File: src/rtl/muldiv_pkg.sv
// Shared types and helpers for the iterative RV32M multiply/divide unit.
package muldiv_pkg;

  localparam int XLEN = 32;

  // funct3 encodings of the M-extension ops.
  typedef enum logic [2:0] {
    OP_MUL    = 3'b000,
    OP_MULH   = 3'b001,
    OP_MULHSU = 3'b010,
    OP_MULHU  = 3'b011,
    OP_DIV    = 3'b100,
    OP_DIVU   = 3'b101,
    OP_REM    = 3'b110,
    OP_REMU   = 3'b111
  } muldiv_op_t;

  typedef enum logic [1:0] {
    IDLE = 2'd0,
    CALC = 2'd1,
    DONE = 2'd2
  } muldiv_state_t;

  // Quotient returned for any divide by zero.
  localparam logic [XLEN-1:0] DIV_ZERO_Q = '1;

  function automatic logic is_div(input muldiv_op_t op);
    return op inside {OP_DIV, OP_DIVU, OP_REM, OP_REMU};
  endfunction

  function automatic logic is_rem(input muldiv_op_t op);
    return op inside {OP_REM, OP_REMU};
  endfunction

  // Rs1 is interpreted as two's complement.
  function automatic logic a_signed(input muldiv_op_t op);
    return op inside {OP_MUL, OP_MULH, OP_MULHSU, OP_DIV, OP_REM};
  endfunction

  // Rs2 is interpreted as two's complement.
  function automatic logic b_signed(input muldiv_op_t op);
    return op inside {OP_MUL, OP_MULH, OP_DIV, OP_REM};
  endfunction

endpackage

File: src/rtl/muldiv_if.sv
// Execute-stage handshake between the pipeline and the multiply/divide unit.
interface muldiv_if
  import muldiv_pkg::*;
#(
  parameter int WIDTH = XLEN
);
  logic             start;
  logic             flush;
  logic [2:0]       MulDivOpE;
  logic [WIDTH-1:0] SrcAE;
  logic [WIDTH-1:0] SrcBE;
  logic [4:0]       RdE;
  logic             busy;
  logic             done;
  logic [WIDTH-1:0] MulDivResultE;
  logic [4:0]       MulDivRdE;

  // Pipeline side: presents the op, consumes stall and result.
  modport master (
    output start, flush, MulDivOpE, SrcAE, SrcBE, RdE,
    input  busy, done, MulDivResultE, MulDivRdE
  );

  // Unit side.
  modport slave (
    input  start, flush, MulDivOpE, SrcAE, SrcBE, RdE,
    output busy, done, MulDivResultE, MulDivRdE
  );
endinterface

File: src/rtl/muldiv_unit.sv
// Iterative radix-2 multiply/divide unit for RV32M. Operands are reduced to
// magnitudes on accept, one bit is processed per cycle through a single
// shared adder, and the sign fixup is applied on the way into DONE.
module muldiv_unit
  import muldiv_pkg::*;
#(
  parameter int WIDTH = XLEN
) (
  input logic     clk,
  input logic     rst_n,
  muldiv_if.slave bus
);

  localparam int               CNT_W   = $clog2(WIDTH);
  localparam logic [WIDTH-1:0] MIN_NEG = {1'b1, {(WIDTH-1){1'b0}}};

  muldiv_state_t      state_q, state_d;
  muldiv_op_t         op_in, op_q;
  logic [4:0]         rd_q;
  logic [WIDTH-1:0]   a_mag_q, b_mag_q, result_q;
  logic [2*WIDTH-1:0] acc_q, acc_step;
  logic [CNT_W-1:0]   cnt_q;
  logic               neg_res_q, neg_rem_q, done_q;

  logic               busy, accept, last_step;
  logic               a_neg, b_neg, div_zero, div_ovf, fast_path;
  logic [WIDTH-1:0]   a_mag, b_mag;

  logic [WIDTH:0]     shifted, add_a, add_b;
  logic               add_cin;
  logic [WIDTH+1:0]   add_sum;
  logic               div_ge;

  logic [2*WIDTH-1:0] prod_fix;
  logic [WIDTH-1:0]   quo_fix, rem_fix, final_res;

  assign op_in = muldiv_op_t'(bus.MulDivOpE);

  // Operand signs and magnitudes for the op being offered.
  assign a_neg     = a_signed(op_in) & bus.SrcAE[WIDTH-1];
  assign b_neg     = b_signed(op_in) & bus.SrcBE[WIDTH-1];
  assign a_mag     = a_neg ? -bus.SrcAE : bus.SrcAE;
  assign b_mag     = b_neg ? -bus.SrcBE : bus.SrcBE;
  assign div_zero  = is_div(op_in) && (bus.SrcBE == '0);
  assign div_ovf   = is_div(op_in) && b_signed(op_in) &&
                     (bus.SrcAE == MIN_NEG) && (bus.SrcBE == '1);
  assign fast_path = div_zero || div_ovf;
  assign last_step = (cnt_q == CNT_W'(WIDTH-1));

  // State register.
  always_ff @(posedge clk or negedge rst_n) begin
    // NOTE: sequential state uses <= so every flop samples pre-edge values.
    if (!rst_n) state_q <= IDLE;
    else        state_q <= state_d;
  end

  // Next-state, accept and stall request.
  always_comb begin
    // NOTE: every output gets a default first so no path infers a latch.
    state_d = state_q;
    busy    = 1'b0;
    accept  = 1'b0;
    case (state_q)
      IDLE: begin
        if (bus.start && !bus.flush) begin
          accept  = 1'b1;
          busy    = 1'b1;
          state_d = fast_path ? DONE : CALC;
        end
      end
      CALC: begin
        busy = 1'b1;
        if (bus.flush)     state_d = IDLE;
        else if (last_step) state_d = DONE;
      end
      DONE:    state_d = IDLE;
      default: state_d = IDLE;
    endcase
  end

  // Shared adder operands: add multiplicand for shift-add, subtract divisor
  // from the shifted partial remainder for restoring division.
  assign shifted = {acc_q[2*WIDTH-1:WIDTH], acc_q[WIDTH-1]};

  always_comb begin
    add_a   = '0;
    add_b   = '0;
    add_cin = 1'b0;
    if (is_div(op_q)) begin
      add_a   = shifted;
      add_b   = ~{1'b0, b_mag_q};
      add_cin = 1'b1;
    end else begin
      add_a = {1'b0, acc_q[2*WIDTH-1:WIDTH]};
      add_b = acc_q[0] ? {1'b0, a_mag_q} : '0;
    end
  end

  assign add_sum = {1'b0, add_a} + {1'b0, add_b} + {{(WIDTH+1){1'b0}}, add_cin};
  assign div_ge  = add_sum[WIDTH+1];

  // One iteration of the accumulator: {hi, multiplier} or {rem, quotient}.
  always_comb begin
    acc_step = acc_q;
    if (is_div(op_q))
      acc_step = {(div_ge ? add_sum[WIDTH-1:0] : shifted[WIDTH-1:0]),
                  acc_q[WIDTH-2:0], div_ge};
    else
      acc_step = {add_sum[WIDTH:0], acc_q[WIDTH-1:1]};
  end

  // Sign fixup and result selection from the final iteration.
  always_comb begin
    prod_fix  = neg_res_q ? -acc_step : acc_step;
    quo_fix   = neg_res_q ? -acc_step[WIDTH-1:0] : acc_step[WIDTH-1:0];
    rem_fix   = neg_rem_q ? -acc_step[2*WIDTH-1:WIDTH] : acc_step[2*WIDTH-1:WIDTH];
    final_res = '0;
    case (op_q)
      OP_MUL:                       final_res = prod_fix[WIDTH-1:0];
      OP_MULH, OP_MULHSU, OP_MULHU: final_res = prod_fix[2*WIDTH-1:WIDTH];
      OP_DIV, OP_DIVU:              final_res = quo_fix;
      OP_REM, OP_REMU:              final_res = rem_fix;
      default:                      final_res = '0;
    endcase
  end

  // Capture on accept, iterate in CALC, register result and done pulse.
  always_ff @(posedge clk or negedge rst_n) begin
    // NOTE: datapath flops are reset too, since the outputs must read zero
    // immediately on reset and an op in flight is deliberately discarded.
    if (!rst_n) begin
      op_q      <= OP_MUL;
      rd_q      <= '0;
      a_mag_q   <= '0;
      b_mag_q   <= '0;
      neg_res_q <= 1'b0;
      neg_rem_q <= 1'b0;
      acc_q     <= '0;
      cnt_q     <= '0;
      result_q  <= '0;
      done_q    <= 1'b0;
    end else begin
      done_q <= (state_d == DONE);
      if (accept) begin
        op_q      <= op_in;
        rd_q      <= bus.RdE;
        a_mag_q   <= a_mag;
        b_mag_q   <= b_mag;
        neg_res_q <= a_neg ^ b_neg;
        neg_rem_q <= a_neg;
        cnt_q     <= '0;
        acc_q     <= {{WIDTH{1'b0}}, (is_div(op_in) ? a_mag : b_mag)};
        if (div_zero)
          result_q <= is_rem(op_in) ? bus.SrcAE : WIDTH'(DIV_ZERO_Q);
        else if (div_ovf)
          result_q <= is_rem(op_in) ? '0 : MIN_NEG;
      end else if (state_q == CALC && !bus.flush) begin
        acc_q <= acc_step;
        cnt_q <= cnt_q + CNT_W'(1);
        if (last_step) result_q <= final_res;
      end
    end
  end

  assign bus.busy          = busy;
  assign bus.done          = done_q;
  assign bus.MulDivResultE = result_q;
  assign bus.MulDivRdE     = rd_q;

endmodule

File: src/flat_wrapper.sv
// flat-port wrapper written by rule: the top's interface ports become plain ports
module muldiv_unit_flat import muldiv_pkg::*;
#(
  parameter int WIDTH = XLEN
)
  (clk, rst_n, bus_start, bus_flush, bus_MulDivOpE, bus_SrcAE, bus_SrcBE, bus_RdE, bus_busy, bus_done, bus_MulDivResultE, bus_MulDivRdE);
  muldiv_if #(.WIDTH(WIDTH)) bus_i ();
  input logic clk;
  input logic rst_n;
  input wire logic [$bits(bus_i.start)-1:0] bus_start;
  input wire logic [$bits(bus_i.flush)-1:0] bus_flush;
  input wire logic [$bits(bus_i.MulDivOpE)-1:0] bus_MulDivOpE;
  input wire logic [$bits(bus_i.SrcAE)-1:0] bus_SrcAE;
  input wire logic [$bits(bus_i.SrcBE)-1:0] bus_SrcBE;
  input wire logic [$bits(bus_i.RdE)-1:0] bus_RdE;
  output wire logic [$bits(bus_i.busy)-1:0] bus_busy;
  output wire logic [$bits(bus_i.done)-1:0] bus_done;
  output wire logic [$bits(bus_i.MulDivResultE)-1:0] bus_MulDivResultE;
  output wire logic [$bits(bus_i.MulDivRdE)-1:0] bus_MulDivRdE;
  assign bus_i.start = bus_start;
  assign bus_i.flush = bus_flush;
  assign bus_i.MulDivOpE = bus_MulDivOpE;
  assign bus_i.SrcAE = bus_SrcAE;
  assign bus_i.SrcBE = bus_SrcBE;
  assign bus_i.RdE = bus_RdE;
  assign bus_busy = bus_i.busy;
  assign bus_done = bus_i.done;
  assign bus_MulDivResultE = bus_i.MulDivResultE;
  assign bus_MulDivRdE = bus_i.MulDivRdE;
  muldiv_unit #(.WIDTH(WIDTH)) u_core (.clk(clk), .rst_n(rst_n), .bus(bus_i));
endmodule
File: config.mk
export PLATFORM = asap7
export DESIGN_NAME = muldiv_unit_flat
export DESIGN_NICKNAME = d
export VERILOG_FILES = /design/src/rtl/muldiv_pkg.sv /design/src/rtl/muldiv_if.sv /design/src/rtl/muldiv_unit.sv /design/src/flat_wrapper.sv
export SDC_FILE = /design/constraint.sdc
export NUM_CORES = 1
export LEC_CHECK = 0
export ABC_AREA = 1
export BUFFER_PORTS_ARGS = -buffer_cell BUFx4_ASAP7_75t_R
export CAP_MARGIN = 20
export CORE_ASPECT_RATIO = 0.6
export CORE_MARGIN = 1
export CORE_UTILIZATION = 50
export CORNER = WC
export CTS_CLUSTER_DIAMETER = 8
export DETAILED_ROUTE_END_ITERATION = 6
export PLACE_DENSITY = 0.74
export REMOVE_ABC_BUFFERS = 1
export SYNTH_ARGS = -nofsm -noshare
export SYNTH_HDL_FRONTEND = slang
export SYNTH_SLANG_ARGS = --single-unit
File: constraint.sdc
# times in ps, capacitances in fF
create_clock -name clk -period 1024 [get_ports clk]
set_clock_uncertainty 10 [all_clocks]
set_input_delay 51.2 -clock clk [delete_from_list [all_inputs] [get_ports clk]]
set_output_delay 51.2 -clock clk [all_outputs]
set_load 0.5 [all_outputs]
==> results.sh <==
export IMPL_final_antenna_net_count=0
export IMPL_start_util_pct=50.8
export IMPL_layout_setup_ws_ps=-64.4
export IMPL_synthCells=2838
export IMPL_dp_cells=3720
export IMPL_status="finished with violations"
export IMPL_synthAdderAreaFrac_pct=0.103
export IMPL_worst_pin_slew_ps=298
export IMPL_p_total_mw=2.66
export IMPL_hp_class="primary input to async pin"
export IMPL_grt_setup_unrepaired="true"
export IMPL_grt_pass1_wl_um=14800
export IMPL_critPathMaxFanout=8
export IMPL_n_antenna_cell=0
export IMPL_fin_crit_sh_pct=106
export IMPL_finalCriticalPeriod_ps=1088
export IMPL_routedWlPerCell_um=2.62
export IMPL_crit_type="flip-flop to flip-flop"
export IMPL_slew_headroom_pct=7.00
export IMPL_dieArea_um2=758
export IMPL_cts_max_path_buffers=2
export IMPL_drv_slew=0
export IMPL_synth_comb_area_leader="simple AND/OR/NAND/NOR gates"
export IMPL_violations="hold timing, setup timing"
export IMPL_dr_pass1_iters=7
export IMPL_endpoint_kind="flip-flop"
export IMPL_gp_congestion=0.673
export IMPL_core_rowCount=72
export IMPL_grt_pass1_vias=26079
export IMPL_grt_max_degree=76
export IMPL_tritoncts="done"
export IMPL_area_delta_synth_final_pct=24.1
export IMPL_synth_ff_type="DFFASRHQNx1"
export IMPL_yosysTopAreaCell="DFFASRHQNx1"
export IMPL_grt_overflow=0
export IMPL_synth_top_area_share_pct=20.7
export IMPL_whs_ps=-0.164
export IMPL_total_leakage_power_nw=4390
export IMPL_htree_levels=4
export IMPL_dp_hpwl_um=8220
export IMPL_ys_types=47
export IMPL_peakVddDrop_uv=3260
export IMPL_placed_cell_area_um2=381
export IMPL_cp_required_ps=1099
export IMPL_cts_buffers_inserted=17
export IMPL_routed_wl_um=10100
export IMPL_design_area_um2=403
export IMPL_grt_total_usage_pct=15.7
export IMPL_synth_avg_cell_area_um2=0.114
export IMPL_synthXorXnorAreaFrac_pct=8.41
export IMPL_clock_sinks=177
export IMPL_die_h_um=21.7
export IMPL_clock_latency_ps=126
export IMPL_maxCapViolations=0
export IMPL_critPathArrivalTime_ps=1164
export IMPL_fin_nets=3754
export IMPL_async_reset_ff_share_pct=100
export IMPL_synth_area_top_cells="DFFASRHQNx1 21%, OAI21x1 11%, NAND2x1 11%"
export IMPL_p_per_area_mw_per_mm2=6610
export IMPL_drive_gt1_share_pct=35.4
export IMPL_yosys_warnings=1
export IMPL_synthTopCellsByCount="396 x NAND2x1, 385 x INVx1, 367 x NOR2x1"
export IMPL_cp_start_kind="flip-flop"
export IMPL_synth_simple_area_share_pct=31.2
export IMPL_clock_root_buffer="BUFx8"
export IMPL_viasPerCell=7.70
export IMPL_fp_coreArea_um2=638
export IMPL_final_cells=3871
export IMPL_syn_cell_area_um2=325
export IMPL_ys_ff_latch=177
export IMPL_cts_clk_slew_worst_paths_ps=23
export IMPL_drtIter0Drc=628
export IMPL_hold_viol=1
export IMPL_numPortBuffers=114
export IMPL_route_detailed_drc=0
export IMPL_ys_seq_area_share_pct=20.7
export IMPL_synth_compound_area_share_pct=30.5
export IMPL_dieWidth_um=34.9
export IMPL_fmax_ghz=0.919
export IMPL_vias=29807
export IMPL_io_pins=115
export IMPL_synth_most_common_cell="NAND2x1"
export IMPL_nFillCells=3098
export IMPL_setup_viol=30
[stage by stage]
step / setup WS (ps) / util (%) / setup TNS [ps]
after floorplan: -2223 / - / -179155
after global placement: -52.6 / 59.7 / -643
after detailed placement: -66.0 / 59.7 / -1027
after CTS: -31.8 / 62.3 / -496
after global routing: -83.5 / 63.1 / -1886
final: -64.4 / 63.1 / -1300
[where the power goes]
| group | switching, mW | internal [mW] |
|---|---|---|
| registers | 0.0562 | 0.238 |
| clock network | 0.0752 | 0.105 |
| logic | 1.21 | 0.976 |
| total | 1.34 | 1.32 |
[kinds of logic (layout without fill, tap and decap cells)]
group | count (synthesis) | count (layout)
buffers and inverters | 520 | 1196
and+or+nand+nor | 1086 | 1086
xor gates and xnor gates | 170 | 170
AOI/OAI and AO/OA | 882 | 882
other | 1 | 177
DFF | 177 | 177
adders and majority gates | 2 | 2
[per-layer routing]
layer / track usage, % / wire, um / vias up
M1: - / - / 10716
M2: 39.4 / 3490 / 15827
M3: 27.5 / 4330 / 3014
M4: 8.64 / 2130 / 230
M5: 1.70 / 163 / 20
M6: 0 / 32 / 0
M7: 0 / 0 / -
[worst max-delay path: stages, from the launching register on]
cell and delay (ps):
DFFASRHQNx1 99, BUFx6f 55, INVx11 23, BUFx6f 36, NAND2x1 23, OAI21x1 26
BUFx2 43, XOR2x2 55, NOR2x1 24, NAND2x2 29, OAI21x1 32, AOI21x1 36
OAI21x1 33, NOR2x2 46, BUFx2 44, NAND2x1 15, NAND2x1 23, AOI21x1 21
NAND2x1 34, NOR2x1 53, NAND3x1 64, BUFx3 44, OAI21x1 27, NAND3x1 41
NAND2x1 21, OAI21x1 21, OAI21x1 27, AOI21x1 25
[cell usage in the layout (no fill, tap or decap), types with 35 or more instances in the layout]
master         n
BUFx3         89
NOR2x1       355
XNOR2x2       35
OAI21x1      301
XOR2x2       134
NAND2x2       45
NAND3x1       48
BUFx6f        54
AOI21x1      211
TIEHIx1      177
AND3x1        61
AO21x1       160
INVx1        372
DFFASRHQNx1  177
AND2x2       113
NAND2x1      363
BUFx2        501
BUFx4        113
OA21x2       102
[layout make-up]
cell class	count	area (um^2)	area share (%)
Multi-Input combinational cell	2140	231	57.3
Sequential cell	177	67.1	16.7
Timing Repair Buffer	770	66.8	16.6
Inverter	393	17.7	4.38
Tie cell	177	7.74	1.92
Clock buffer	23	6.21	1.54
Tap cell	181	5.28	1.31
Clock inverter	9	1.06	0.264
Timing Repair inverter	1	0.117	0.0290
[sequential cells by signal (all words and copies together) (netlist names)]
| name | flops |
|---|---|
| u_core.bus.done | 1 |
| u_core.op_q | 3 |
| u_core.neg_rem_q | 1 |
| u_core.bus.MulDivRdE | 5 |
| u_core.state_q | 1 |
| u_core.acc_q | 64 |
| u_core.bus.MulDivResultE | 32 |
| u_core.a_mag_q | 32 |
| u_core.b_mag_q | 32 |
| u_core.cnt_q | 5 |
| u_core.neg_res_q | 1 |
[what timing repair did]
action,in CTS,in global routing
hold endpoints to repair,99,0
pin swaps,55,75
setup buffers,46,31
hold buffers,41,0
cloned,2,0
setup endpoints to repair,31,32
[final timing paths]
path	depth (start not counted)	slack (ps)	from	endpoint
min in group clk	4	3	bus_SrcAE[24]	u_core.bus.MulDivResultE[24]$_DFFE_PN0P_
max in group asynchronous	4	889	rst_n	u_core.bus.MulDivResultE[2]$_DFFE_PN0P_
setup / recovery	27	-64	u_core.op_q[2]$_DFFE_PN0P_	u_core.bus.MulDivResultE[28]$_DFFE_PN0P_
hold / removal	4	-0.2	rst_n	u_core.b_mag_q[25]$_DFFE_PN0P_
hold reg to reg	1	74	u_core.acc_q[4]$_DFFE_PN0P_	u_core.acc_q[4]$_DFFE_PN0P_
setup reg to reg	27	-64	u_core.op_q[2]$_DFFE_PN0P_	u_core.bus.MulDivResultE[28]$_DFFE_PN0P_
No activity file was read; power rests on OpenSTA's default activity.
